$ cat config.mk
export PLATFORM = ihp-sg13g2
export DESIGN_NAME = maxnet_top
export DESIGN_NICKNAME = d
export VERILOG_FILES = /design/src/rtl/maxnet_pkg.sv /design/src/rtl/fp_addsub.sv /design/src/rtl/maxnet_top.sv
export SDC_FILE = /design/constraint.sdc
export NUM_CORES = 1
export LEC_CHECK = 0
export ABC_AREA = 1
export BUFFER_PORTS_ARGS = -buffer_cell sg13g2_buf_2
export CORE_MARGIN = 17
export CORE_UTILIZATION = 63
export CTS_CLUSTER_SIZE = 8
export DETAILED_ROUTE_END_ITERATION = 12
export GPL_TIMING_DRIVEN = 0
export PLACE_DENSITY_LB_ADDON = 0.08
export SLEW_MARGIN = 15
export SYNTH_ARGS = -nofsm -noshare
export SYNTH_HDL_FRONTEND = slang
export SYNTH_SLANG_ARGS = --single-unit
$ cat constraint.sdc
create_clock -name clk -period 8.7 [get_ports clk]
set_input_delay 0.87 -clock clk [delete_from_list [all_inputs] [get_ports clk]]
set_output_delay 0.87 -clock clk [all_outputs]
set_load 0.01 [all_outputs]
$ cat src/rtl/maxnet_pkg.sv
// Shared types, constants and float helpers for the MaxNet winner-take-all block.
// Latency: n/a (package only).
// Backpressure: n/a.
// Contents: FP field widths, FSM state enum, FP_ZERO / FP_MAXFIN constants,
//           fp_clamp (input sanitising) and fp_scale (multiply by 2^-k).
package maxnet_pkg;

  localparam int FP_W  = 32;
  localparam int EXP_W = 8;
  localparam int MAN_W = 23;

  localparam logic [FP_W-1:0]  FP_ZERO   = 32'h0000_0000;
  localparam logic [FP_W-1:0]  FP_MAXFIN = 32'h7F7F_FFFF;
  localparam logic [EXP_W-1:0] EXP_ALL1  = 8'hFF;

  typedef enum logic [2:0] {
    IDLE,
    LOAD,
    SUM,
    UPD,
    CHECK,
    DONE
  } state_t;

  // Sanitise an input into the non-negative normal/zero domain the adder handles.
  function automatic logic [FP_W-1:0] fp_clamp(input logic [FP_W-1:0] x);
    logic [FP_W-1:0] r;
    if (x[FP_W-1])                           r = FP_ZERO;
    else if (x[FP_W-2 -: EXP_W] == '0)       r = FP_ZERO;
    else if (x[FP_W-2 -: EXP_W] == EXP_ALL1) r = FP_MAXFIN;
    else                                     r = x;
    return r;
  endfunction

  // Multiply by 2^-k through the exponent field; anything that would land
  // at exponent 0 or below is flushed to +0.
  function automatic logic [FP_W-1:0] fp_scale(input logic [FP_W-1:0] x, input int k);
    logic [EXP_W-1:0] e;
    logic [FP_W-1:0]  r;
    e = x[FP_W-2 -: EXP_W];
    if (int'(e) <= k) r = FP_ZERO;
    else              r = {x[FP_W-1], e - EXP_W'(k), x[MAN_W-1:0]};
    return r;
  endfunction

endpackage

$ cat src/rtl/fp_addsub.sv
// Non-negative IEEE-754 single add/subtract with truncation and ReLU flag.
// Latency: combinational.
// Backpressure: none (pure function of its inputs).
// Ports: a, b  - operands (non-negative normals or +0)
//        sub   - 0: a+b, 1: a-b
//        res   - result, +0 on zero/underflow/negative, FP_MAXFIN on overflow
//        neg   - high when a-b would have been negative (result forced to +0)
module fp_addsub
  import maxnet_pkg::*;
(
  input  logic [FP_W-1:0] a,
  input  logic [FP_W-1:0] b,
  input  logic            sub,
  output logic [FP_W-1:0] res,
  output logic            neg
);

  logic             a_ge_b;
  logic [EXP_W-1:0] e_big;
  logic [EXP_W-1:0] e_sml;
  logic [EXP_W-1:0] d;
  logic [MAN_W:0]   m_big;
  logic [MAN_W:0]   m_sml;
  logic [MAN_W:0]   m_sh;
  logic [MAN_W+1:0] sum;
  logic [MAN_W:0]   diff;
  logic [MAN_W-1:0] norm;
  int               lz;

  always_comb begin
    res  = FP_ZERO;
    neg  = 1'b0;
    norm = '0;
    // Both operands are non-negative, so raw bit order equals numeric order.
    a_ge_b = (a >= b);
    e_big  = a_ge_b ? a[FP_W-2 -: EXP_W] : b[FP_W-2 -: EXP_W];
    e_sml  = a_ge_b ? b[FP_W-2 -: EXP_W] : a[FP_W-2 -: EXP_W];
    m_big  = a_ge_b ? {|a[FP_W-2 -: EXP_W], a[MAN_W-1:0]}
                    : {|b[FP_W-2 -: EXP_W], b[MAN_W-1:0]};
    m_sml  = a_ge_b ? {|b[FP_W-2 -: EXP_W], b[MAN_W-1:0]}
                    : {|a[FP_W-2 -: EXP_W], a[MAN_W-1:0]};
    d      = e_big - e_sml;
    m_sh   = (d > 8'd23) ? '0 : (m_sml >> d);
    sum    = {1'b0, m_big} + {1'b0, m_sh};
    diff   = m_big - m_sh;

    // Leading-zero count of diff: the highest set bit wins.
    lz = MAN_W + 1;
    for (int i = 0; i <= MAN_W; i++) begin
      if (diff[i]) lz = MAN_W - i;
    end

    if (sub && !a_ge_b) begin
      neg = 1'b1;
      res = FP_ZERO;
    end else if (m_big == '0) begin
      res = FP_ZERO;
    end else if (!sub) begin
      if (sum[MAN_W+1]) begin
        if (e_big >= 8'd254) res = FP_MAXFIN;
        else                 res = {1'b0, e_big + 8'd1, sum[MAN_W:1]};
      end else begin
        res = {1'b0, e_big, sum[MAN_W-1:0]};
      end
    end else begin
      if (diff == '0) begin
        res = FP_ZERO;
      end else if (lz >= int'(e_big)) begin
        res = FP_ZERO;
      end else begin
        norm = MAN_W'(diff << lz);
        res  = {1'b0, e_big - EXP_W'(lz), norm};
      end
    end
  end

endmodule

$ cat src/rtl/maxnet_top.sv
// Four-neuron MaxNet: iterates lateral inhibition, then outputs the winning raw input.
// Latency: 1 (LOAD) + 12 per iteration + 1 (DONE) cycles from the start sample to done.
// Backpressure: none; start is ignored while a run is in progress.
// Ports: clk, rst (sync, active-high), start (level, sampled in IDLE),
//        x1..x4 (IEEE-754 single inputs), out (winner's original bits, held),
//        done (one-cycle pulse with a new out).
// Build option: define MAXNET_TIMEOUT_EN to cap the run at MAX_ITER iterations,
//        after which the largest activation (lowest index on ties) wins.
module maxnet_top
  import maxnet_pkg::*;
#(
  parameter int EPS_SHIFT = 3,
  parameter int MAX_ITER  = 255
) (
  input  logic            clk,
  input  logic            rst,
  input  logic            start,
  input  logic [FP_W-1:0] x1,
  input  logic [FP_W-1:0] x2,
  input  logic [FP_W-1:0] x3,
  input  logic [FP_W-1:0] x4,
  output logic [FP_W-1:0] out,
  output logic            done
);

  // epsilon = 2^-EPS_SHIFT must stay below 1/3; the counter is 8 bits wide.
  if (EPS_SHIFT < 2 || EPS_SHIFT > 126 || MAX_ITER < 1 || MAX_ITER > 255) begin : g_bad_cfg
    $error("maxnet_top: EPS_SHIFT must be 2..126 and MAX_ITER 1..255");
  end

  state_t          state, state_nxt;
  logic [2:0]      cnt;
  logic [FP_W-1:0] act  [4];
  logic [FP_W-1:0] orig [4];
  logic [FP_W-1:0] s;
  logic [FP_W-1:0] t;
  logic [3:0]      prev_nz;
  logic            chg;
  logic [1:0]      win, win_nxt;

  logic [FP_W-1:0] op_a, op_b, add_res;
  logic            op_sub, add_neg;
  logic [1:0]      ui;
  logic [3:0]      nz;
  logic [2:0]      nz_cnt;
  logic [1:0]      first_nz, first_prev, argmax;
  logic            timeout_hit;

  assign ui = cnt[2:1];

  fp_addsub u_addsub (
    .a   (op_a),
    .b   (op_b),
    .sub (op_sub),
    .res (add_res),
    .neg (add_neg)
  );

  // One adder serves both phases: SUM accumulates S, UPD computes
  // T = S - a[i] (even step) then a[i] - T*eps (odd step).
  always_comb begin
    op_a   = s;
    op_b   = act[ui];
    op_sub = 1'b0;
    case (state)
      SUM: begin
        case (cnt)
          3'd0:    begin op_a = act[0]; op_b = act[1]; end
          3'd1:    op_b = act[2];
          default: op_b = act[3];
        endcase
      end
      UPD: begin
        op_sub = 1'b1;
        if (cnt[0]) begin
          op_a = act[ui];
          op_b = fp_scale(t, EPS_SHIFT);
        end
      end
      default: ;
    endcase
  end

  always_comb begin
    nz         = '0;
    nz_cnt     = '0;
    first_nz   = '0;
    first_prev = '0;
    argmax     = '0;
    for (int i = 0; i < 4; i++) begin
      nz[i]  = |act[i];
      nz_cnt = nz_cnt + {2'b00, nz[i]};
    end
    for (int i = 3; i >= 0; i--) begin
      if (nz[i])      first_nz   = 2'(i);
      if (prev_nz[i]) first_prev = 2'(i);
    end
    // Activations are non-negative, so unsigned bit compare orders them;
    // strict '>' keeps the lowest index on ties.
    for (int i = 1; i < 4; i++) begin
      if (act[i] > act[argmax]) argmax = 2'(i);
    end
  end

`ifdef MAXNET_TIMEOUT_EN
  logic [7:0] iter;

  always_ff @(posedge clk) begin
    if (rst)                 iter <= '0;
    else if (state == LOAD)  iter <= '0;
    else if (state == CHECK) iter <= iter + 8'd1;
  end

  assign timeout_hit = (32'(iter) + 32'd1) >= MAX_ITER;
`else
  assign timeout_hit = 1'b0;
`endif

  always_ff @(posedge clk) begin
    if (rst) state <= IDLE;
    else     state <= state_nxt;
  end

  always_comb begin
    state_nxt = state;
    win_nxt   = win;
    case (state)
      IDLE:  if (start) state_nxt = LOAD;
      LOAD:  state_nxt = SUM;
      SUM:   if (cnt == 3'd2) state_nxt = UPD;
      UPD:   if (cnt == 3'd7) state_nxt = CHECK;
      CHECK: begin
        state_nxt = DONE;
        if (nz_cnt >= 3'd2) begin
          if (timeout_hit) begin
            win_nxt = argmax;
          end else if (!chg) begin
            // Every live neuron's inhibition term has flushed to zero, so the
            // network is frozen; resolve it like a simultaneous extinction.
            win_nxt = first_nz;
          end else begin
            state_nxt = SUM;
          end
        end else if (nz_cnt == 3'd1) begin
          win_nxt = first_nz;
        end else begin
          // All died in the last pass: lowest survivor before it, else neuron 1.
          win_nxt = first_prev;
        end
      end
      DONE:    state_nxt = IDLE;
      default: state_nxt = IDLE;
    endcase
  end

  always_ff @(posedge clk) begin
    if (rst) begin
      cnt     <= '0;
      s       <= FP_ZERO;
      t       <= FP_ZERO;
      prev_nz <= '0;
      chg     <= 1'b0;
      win     <= '0;
      out     <= FP_ZERO;
      done    <= 1'b0;
      for (int i = 0; i < 4; i++) begin
        act[i]  <= FP_ZERO;
        orig[i] <= FP_ZERO;
      end
    end else begin
      win  <= win_nxt;
      done <= 1'b0;
      case (state)
        LOAD: begin
          orig[0] <= x1;
          orig[1] <= x2;
          orig[2] <= x3;
          orig[3] <= x4;
          act[0]  <= fp_clamp(x1);
          act[1]  <= fp_clamp(x2);
          act[2]  <= fp_clamp(x3);
          act[3]  <= fp_clamp(x4);
          cnt     <= '0;
        end
        SUM: begin
          s <= add_res;
          if (cnt == 3'd2) begin
            cnt     <= '0;
            prev_nz <= nz;
            chg     <= 1'b0;
          end else begin
            cnt <= cnt + 3'd1;
          end
        end
        UPD: begin
          // S is not written here, so updating a[i] in place still uses the
          // pre-pass sum for every neuron.
          cnt <= cnt + 3'd1;
          if (!cnt[0]) begin
            t <= add_res;
          end else begin
            act[ui] <= add_neg ? FP_ZERO : add_res;
            if ((add_neg ? FP_ZERO : add_res) != act[ui]) chg <= 1'b1;
          end
        end
        DONE: begin
          out  <= orig[win];
          done <= 1'b1;
        end
        default: ;
      endcase
    end
  end

endmodule

Yosys cells after proc, flatten, opt, wreduce, memory -nomap -nowiden. Memory sizes are Yosys's and may differ from the RTL's. A register that Yosys moved wholly into a read port is not among the register bits. Cells that the tools add are included.

RAM bits: 256. Logic and storage cells: 193. Output and inout bits: 33. Register bits: 78. Bits of input ports: 131. Memories: 2.

Memories: act (words 4, width 32, rd ports 5, clocked after memory_dff 1, wr ports 4, RTL line maxnet_top.sv:33) `logic [FP_W-1:0] act [4];`; orig (words 4, width 32, rd ports 1, clocked after memory_dff 1, wr ports 4, RTL line maxnet_top.sv:34) `logic [FP_W-1:0] orig [4];`.

Muxes and demuxes: 112. Bitwise gates (word level): 9. Shifts and indexed selects: 2. $add $sub $neg: 10. Equality and inequality tests: 20. Order comparisons: 6. Reduce and logical (&&, ||, !) cells: 24.

Operators with widths (number): 32-bit two-way mux (26); 31-bit two-way mux (15); 32-bit one-hot mux with 2 select lines (3); 32-bit OR reduction (5); 5-bit two-way mux (16); 24-bit two-way mux (3); 24-bit zero test (2); 8-bit equality test (second input constant) (4); 32-bit greater-or-equal comparator (1); 8-bit zero test (4); 4-bit two-way mux (8); 32-bit != test (1); 2-bit two-way mux (14); 24-bit by 24-bit adder with 25-bit output (1); 24-bit by 5-bit << shifter with 23-bit output (1); 24-bit by 8-bit >> shifter with 24-bit output (1); 24-bit subtractor (1); 3-bit two-way mux (6); 1-bit two-way mux (16); 8-bit two-way mux (2); 8-bit OR reduction (2); 3-bit one-hot mux with 5 select lines (1); 2-bit != test (second input constant) (6); 3-bit by 1-bit equality test with 1-bit output (second input constant) (3); 27 further kinds (41).

Longest topological paths before layout. Gate-level depths: netlist (run 1).

Depth after elaboration: 45. Gate-level depth with buffers: 100.

By module. Synthesis (run 1) repeated with hierarchy kept, for this count alone.

Cells, all modules: 4273. Area, all modules: 51257.3 µm².

By module, submodules not included: maxnet_top (times used 1, area an instance 38632.1 µm², seq. area each 18027.9 µm², cells an instance 2824); fp_addsub (times used 1, area an instance 12625.2 µm², seq. area each 0.0 µm², cells an instance 1449).

Worst setup path after synthesis (run 1). OpenSTA, ideal clock, no wires.

Path kind: flip-flop to flip-flop. Start point: register cnt[2]. End point: register chg. Arrival time: 6.030 ns. Buffers on the path: 14. Stages on the path, launching flop included: 83. Path slack: 2.550 ns. Cell sequence: dfrbpq_1 buf_16 nor2_2 buf_8 nand2_2 nor2_2 buf_8 nor2_2 buf_16 buf_16 a221oi_1 buf_4 xor2_1 nor2_2 nand3b_1 a21oi_2 nor2_2 nand2_2 (+47 left out) nand2_2 nand2_2 nor2_2 nand2_2 nand2_2 nand2_2 buf_8 nand3_1 buf_4 a21oi_1 nor2_1 nand2_2 nor2_1 nand2_2 nor2_2 nand3_1 nand2_2 a21oi_2.

Cells in the longest elaborated chain, start to end: 43.

RTL lines: start: declaration (RTL line maxnet_top.sv:32) `logic [2:0] cnt;`; start signal: assignment (RTL line maxnet_top.sv:192) `cnt <= cnt + 3'd1;`; start signal: assignment (RTL line maxnet_top.sv:198) `cnt <= cnt + 3'd1;`; 3-bit by 1-bit equality test with 1-bit output / 3-bit zero test (equally long branches) (RTL line maxnet_top.sv:67) `case (cnt)`; 32-bit one-hot mux with 2 select lines / 32-bit two-way mux (equally long branches) (RTL line maxnet_top.sv:67); 32-bit one-hot mux with 2 select lines (RTL line maxnet_top.sv:65) `case (state)`; 32-bit greater-or-equal comparator (RTL line fp_addsub.sv:35) `a_ge_b = (a >= b);`; 8-bit two-way mux (on tied branches) (RTL line fp_addsub.sv:36, fp_addsub.sv:37); 8-bit subtractor (RTL line fp_addsub.sv:42) `d = e_big - e_sml;`; 24-bit by 8-bit >> shifter with 24-bit output / 8-bit by 5-bit > comparator with 1-bit output (equally long branches) (RTL line fp_addsub.sv:43) `m_sh = (d > 8'd23) ? '0 : (m_sml >> d);`; 24-bit two-way mux (RTL line fp_addsub.sv:43); (+27 left out); 32-bit two-way mux (RTL line fp_addsub.sv:66) `if (diff == '0) begin`; 32-bit two-way mux (RTL line fp_addsub.sv:58) `end else if (!sub) begin`; 32-bit two-way mux (RTL line fp_addsub.sv:56) `end else if (m_big == '0) begin`; 32-bit two-way mux (RTL line fp_addsub.sv:53) `if (sub && !a_ge_b) begin`; 32-bit two-way mux (RTL line maxnet_top.sv:203) `if ((add_neg ? FP_ZERO : add_res) != act[ui]) chg <= 1'b1;`; 32-bit != test (RTL line maxnet_top.sv:203); 2-bit != test (no source line); 4-bit AND reduction (no source line) (*); end signal: assignment (RTL line maxnet_top.sv:162) `chg <= 1'b0;`; end signal: assignment (RTL line maxnet_top.sv:190) `chg <= 1'b0;`; end signal: assignment (RTL line maxnet_top.sv:203); end: declaration (RTL line maxnet_top.sv:38) `logic chg;`.

Mark *: on every way between the ends. The rest lies on a longest branch, timed or not. A chain may end at the register's enable or synchronous reset.

==> results_dict.tcl, run 1 <==
set metrics [dict create \
    drtAntennaViolNets 0 \
    vias_per_cell 6.41 \
    fillCellCount 3974 \
    cp-start-kind "flip-flop" \
    setup_viol 0 \
    max_cap_violations 0 \
    io_pins 164 \
    rows 75 \
    wire_per_inst_um 30.5 \
    synth-simple-area-share_pct 36.1 \
    hold_viol_final 0 \
    cts_root_buffer "buf_16" \
    synth.distinct_cells 40 \
    ys_seq_area_share_pct 34.1 \
    synth_top_area_share_pct 34.1 \
    syn_area_per_cell_um2 12.1 \
    crit_slowest_cell "nand3_1" \
    htree_levels 3 \
    grt_pass1_wl_mm 226 \
    finalWeightedCongestion 0.560 \
    taps 0 \
    io_buffers 162 \
    ys_ff_latch 362 \
    synth.largest_area_cell "dfrbpq_1" \
    cp_max_fo 8 \
    setup_tns_ns 0 \
    first_pass_iters 5 \
    nets 5310 \
    cts.path.max_buffers 3 \
    cp_common_cell "nand2_2" \
    die-area_um2 103000 \
    seq_area_um2 17700 \
    hold_class "reg -> reg" \
    fin_skew_ns 0.0104 \
    start_util_pct 64.0 \
    max_freq_ghz 0.121 \
    critical_path_arrival_ns 8.45 \
    final_util_pct 75.6 \
    hold_buffers 0 \
    outcome "completed" \
    multi_input_area_um2 28200 \
    grt_max_degree 9 \
    synth_mux_area_share_pct 0 \
    period_needed_ns 8.29 \
    diodes 0 \
    syn-cell-area_um2 52100 \
    synth_flop_cell "dfrbpq_1" \
    antenna_found_initial 0 \
    path_delay_family "simple AND/OR/NAND/NOR gates" \
    cts_tree "done" \
    overflow 0 \
    drt_iter0_drc 3196 \
    grt_usage_pct 19.3 \
    wirelength_mm 158 \
    synth_xor_area_share_pct 1.53 \
    clk_latency_ns 0.28 \
    path_class "reg -> reg" \
    area_growth_pct 18.2 \
    core_area_um2 81400 \
    crit_path_end_kind "flip-flop" \
    path_clk_slew_ns 0.03 \
    worst_path_largest_cell_delay_ns 0.31 \
    die_h_um 321 \
    relSlewSlack_pct 76.4 \
    synth_compound_gate_area_share_pct 16.1 \
    tightest_slew_ns 0.592 \
    path_buf_inv 22 \
    cts.sinks 362 \
    ys_top_cells_by_area "dfrbpq_1, nand2_1, o21ai_1, nand3_1, a21oi_1" \
    syn_inst 4295 \
    drcViolationCount 0 \
    slew_viol_final 0 \
    timing.final.crit_share_pct 95.2 \
    drv_fanout 0 \
    fp.dieW_um 321 \
    num_vias 33200 \
    synth_comb_area_leader "simple AND/OR/NAND/NOR gates" \
    drive_above_1_share_pct 14.2 \
    grt_pass1_vias 30600 \
    yosys_warnings 1 \
    worstPathRequired_ns 8.86 \
    cts_made_buffers 55 \
    post-dp-hpwl_mm 133 \
]
==> cells by family (layout without fill, tap and decap cells) <==
logic type | count (synthesis) | in the layout
AND/OR/NAND/NOR | 2278 | 2278
AO/OA/AOI/OAI | 886 | 886
buffers and inverters | 713 | 1237
flip-flops | 362 | 362
XOR/XNOR | 55 | 55
other | 1 | 362
==> flip-flops by register name, indices dropped and copies added, names as in the netlist, named ones only <==
signal   count
state        3
win          2
chg          1
out         32
prev_nz      4
done         1
act        124
s           31
cnt          3
orig       128
t           31
==> layer usage <==
metal | vias up | routed length, um | GRT usage [%]
Metal5 | - | 442 | 0.0697
Metal3 | 2441 | 62100 | 27.3
Metal4 | 64 | 27800 | 6.11
Metal2 | 15000 | 67800 | 46.4
Metal1 | 15700 | - | -
==> stage by stage <==
step / setup WS, ns / cells / hold WS (ns) / cell area [um2]
floorplan: 2.55 / 4656 / 0.268 / 54700
global placement: 0.841 / 4818 / 0.284 / 56200
global route: -0.0928 / 5180 / 0.300 / 61500
detailed placement: -1.09 / 5049 / 0.284 / 57800
finish: 0.414 / 5180 / 0.295 / 61500
CTS: 0.0319 / 5129 / 0.291 / 60800
==> path summary, 6_finish.rpt <==
path	startpoint	end	depth (start not counted)	slack, ns
setup / recovery	flip-flop	chg$_SDFFE_PP0P_	93	0.41
hold reg to reg	orig[3][30]$_SDFFCE_PN0P_	orig[3][30]$_SDFFCE_PN0P_	2	0.30
hold / removal	orig[3][30]$_SDFFCE_PN0P_	orig[3][30]$_SDFFCE_PN0P_	2	0.30
setup reg to reg	flip-flop	chg$_SDFFE_PP0P_	93	0.41
==> placed cells by master (no fill, tap or decap) <==
cell / netlist / final
nand3_1: 465 / 465
a22oi_1: 81 / 81
inv_8: 3 / 3
dfrbpq_1: 362 / 362
or2_1: 2 / 2
and2_1: 26 / 26
inv_4: 14 / 14
nor2b_1: 42 / 40
buf_4: 54 / 84
buf_2: 23 / 215
and2_2: 3 / 3
nor4_1: 43 / 43
and3_1: 3 / 3
xor2_1: 9 / 9
nor3_1: 29 / 29
inv_2: 27 / 27
a221oi_1: 15 / 15
buf_1: 161 / 399
and4_1: 1 / 1
inv_1: 364 / 364
dlygate4sd2_1: 1 / 1
nor2b_2: 6 / 8
nand4_1: 19 / 19
nand2_2: 141 / 171
a21o_2: 3 / 3
nand2b_2: 4 / 6
nand2b_1: 62 / 60
nor3_2: 7 / 7
nand2_1: 1153 / 1123
a21oi_1: 271 / 266
xnor2_1: 46 / 46
a21o_1: 16 / 16
o21ai_1: 491 / 491
nor2_2: 47 / 53
nor2_1: 213 / 207
buf_16: 10 / 68
tiehi: 1 / 362
nand3b_1: 12 / 12
buf_8: 56 / 62
a21oi_2: 9 / 14
==> synth_stat cells, types with 10 or more instances <==
| master | n |
|---|---|
| inv_2 | 27 |
| buf_16 | 10 |
| nand3_1 | 465 |
| buf_8 | 56 |
| nor2b_1 | 42 |
| nand2_2 | 141 |
| xnor2_1 | 46 |
| nor2_2 | 47 |
| a21oi_1 | 271 |
| nand3b_1 | 12 |
| nand2_1 | 1153 |
| and2_1 | 26 |
| a21o_1 | 16 |
| buf_4 | 54 |
| dfrbpq_1 | 362 |
| inv_1 | 364 |
| a22oi_1 | 81 |
| o21ai_1 | 491 |
| buf_1 | 161 |
| nand2b_1 | 62 |
| nor4_1 | 43 |
| nand4_1 | 19 |
| buf_2 | 23 |
| nor2_1 | 213 |
| a221oi_1 | 15 |
| inv_4 | 14 |
| nor3_1 | 29 |
==> repair_timing <==
action                     CTS  global route
pin swaps                   11            60
resized for setup           45            94
setup endpoints to repair  180           149
setup buffers               23            54
==> area by class of cell <==
type / count / area share [%]
Multi-Input combinational cell: 3219 / 45.8
Timing Repair Buffer: 470 / 6.61
Inverter: 408 / 3.87
Sequential cell: 362 / 28.8
Buffer: 301 / 6.38
Tie cell: 362 / 4.27
Clock buffer: 58 / 4.28
==> worst reg2reg max path, delay by kind of cell, from the launching register on <==
kind,cells,stage delay (ns)
AND/OR/NAND/NOR,63,4.94
buffers and inverters,22,2.36
AO/OA/AOI/OAI,7,0.56
flip-flops,1,0.18
XOR/XNOR,1,0.13
Power of run 1 is not shown: default switching activity piles up to over one toggle a cycle in this logic, so the estimate is an artifact.
==> run 2: changes to the inputs <==
- ABC_AREA: 1 -> unset
- CORE_UTILIZATION: 63 -> 64
==> run 2 against run 1 <==
Net effect: sequential share of layout area fell by 3.0 points; register-to-register slack got worse by 0.20 ns; critical endpoint unchanged; synthesized area rose by 14%; via count rose by 13%; clock-buffer cell count did not move; final area rose by 12%; highest routed layer unchanged; clock skew rose by 0.0032 ns; sequential cell count did not move; utilization fell by 0.73 points.
==> results_dict.tcl, run 2 <==
set metrics [dict create \
    wirelength_mm 194 \
    grt_max_degree 9 \
    io_pins 164 \
    outcome "completed" \
    drcViolationCount 0 \
    hold_class "reg -> reg" \
    drive_above_1_share_pct 12.7 \
    grt_pass1_vias 34600 \
    taps 0 \
    layout_commonest_cell "buf_1" \
    diodes 0 \
    max_cap_violations 0 \
    grt_usage_pct 21.0 \
    final_cell_mix "buf_1, nand2_1, dfrbpq_1, tiehi, o21ai_1" \
    largest_register "orig" \
    timing.final.crit_share_pct 97.6 \
    synth.distinct_cells 42 \
    wire_per_inst_um 37.6 \
    die_h_um 339 \
    area_growth_pct 16.0 \
    syn_area_per_cell_um2 13.9 \
    placed_area_um2 65200 \
    fillCellCount 4262 \
    drt_iter0_drc 4435 \
    core_area_um2 91900 \
    tightest_slew_ns 0.535 \
    r2r_cells 58 \
    grt_pass1_wl_mm 273 \
    min_to "out[5]$_SDFFE_PP0P_" \
    crit_slowest_cell "nand4_1" \
    largest_reg_flops 128 \
    ys_ff_latch 362 \
    ys_top_cells_by_area "dfrbpq_1, mux4_1, o21ai_1, nand2_1, a21oi_1" \
    crit_path_end_kind "flip-flop" \
    period_needed_ns 8.49 \
    cts.sinks 362 \
    fp.dieW_um 339 \
    cp_max_fo 8 \
    io_buffers 162 \
    worstReg2RegEnd "chg$_SDFFE_PP0P_" \
    path_class "reg -> reg" \
    hold_viol_final 0 \
    path_delay_family "buffers and inverters" \
    ys_seq_area_share_pct 29.9 \
    synth_flop_cell "dfrbpq_1" \
    path_buf_inv 29 \
    syn_inst 4268 \
    cts_made_buffers 55 \
    cp_common_cell "buf_4" \
    pre_cts_slack_ns -1.90 \
    synth_common_cells "nand2_1, dfrbpq_1, buf_1" \
    synth_top_area_share_pct 29.9 \
    drtAntennaViolNets 0 \
    setup_slack_ns 0.213 \
    cp-start-kind "flip-flop" \
    yosys_warnings 1 \
    cts_tree "done" \
    relSlewSlack_pct 78.7 \
    start_util_pct 64.6 \
    post-dp-hpwl_mm 162 \
    setup_tns_ns 0 \
    worstPathRequired_ns 8.85 \
    max_freq_ghz 0.118 \
    fin_skew_ns 0.0135 \
    min_delay_path_depth 2 \
    yosys.cell_count.top_type "nand2_1" \
    synth.largest_area_cell "dfrbpq_1" \
    top_regs "orig x128, act x124, out x32" \
    worst_path_largest_cell_delay_ns 0.34 \
    setup_viol 0 \
    clk_latency_ns 0.29 \
    holdWs_ns 0.297 \
    r2r_slack_ns 0.21 \
    htree_levels 3 \
    first_pass_iters 5 \
    vias_per_cell 7.29 \
    nets 5279 \
    finalWeightedCongestion 0.656 \
    slew_viol_final 0 \
    num_vias 37500 \
    path_clk_slew_ns 0.03 \
    critical_path_arrival_ns 8.64 \
    min_from "out[5]$_SDFFE_PP0P_" \
    final_cell_area_um2 68800 \
    die-area_um2 115000 \
    rows 80 \
    overflow 0 \
    drv_fanout 0 \
    cts_root_buffer "buf_16" \
    antenna_found_initial 0 \
    syn-cell-area_um2 59300 \
    cts.path.max_buffers 3 \
]
[run 2: cell type report]
type                       instances  area (um2)  share of cell area [%]
clock buffer                      58        2630                    3.82
multi-input combinational       3025       33900                    49.2
buffer                           614        6460                    9.39
sequential                       362       17700                    25.8
timing repair buffer             462        4030                    5.86
tie                              362        2630                    3.82
inverter                         266        1460                    2.11
[run 2: per-stage QoR]
step           cells  util (%)
3_3_place_gp    4791      69.0
3_5_place_dp    5034      71.0
5_1_grt         5149      74.9
2_1_floorplan   4629         -
6_report        5149      74.9
4_1_cts         5116      74.3
[run 2: worst reg2reg max path: cells and delay by family, from the launching register on]
family	cells	stage delay [ns]
AO/OA/AOI/OAI	12	1.74
AND/OR/NAND/NOR	14	2.07
flip-flops	1	0.18
multiplexers	2	0.52
buffers and inverters	29	3.75
XOR/XNOR	1	0.08
[run 2: repair_timing]
action | CTS | global route
pin swaps | 21 | 38
hold buffers | 0 | 0
endpoints found under the setup margin | 187 | 90
setup buffers | 24 | 33
resized for setup | 78 | 75
hold endpoints to repair | 0 | 0
[run 2: routing by layer]
layer	GRT usage [%]	vias to the layer above	wire length (um)
Metal1	-	16700	-
Metal2	48.9	17300	78000
Metal3	30.2	3318	77700
Metal4	7.38	179	36700
Metal5	0.191	-	1450
[run 2: kinds of logic (layout without fill, tap and decap cells)]
| kind of cell | after synthesis | after routing | share of synthesized area, % |
|---|---|---|---|
| compound gates | 1032 | 1032 | 18.0 |
| simple gates | 1620 | 1620 | 24.3 |
| xor+xnor | 116 | 116 | 2.84 |
| other cells | 1 | 362 | 0.0122 |
| buf+inv | 880 | 1400 | 13.3 |
| flops | 362 | 362 | 29.9 |
| mux | 257 | 257 | 11.7 |
[run 2: worst max path at each step]
stage,startpoint,end,slack [ns],cells after the start
after floorplan,state[0]$_SDFFE_PP0P_,chg$_SDFFE_PP0P_,2.48,53
after global placement,flip-flop,chg$_SDFFE_PP0P_,1.05,49
after detailed placement,flip-flop,chg$_SDFFE_PP0P_,-1.90,60
after CTS,state[0]$_SDFFE_PP0P_,chg$_SDFFE_PP0P_,0.01,66
after global routing,state[0]$_SDFFE_PP0P_,chg$_SDFFE_PP0P_,-0.03,63
final,flip-flop,chg$_SDFFE_PP0P_,0.21,58
Power of run 2 is left out for the same reason.
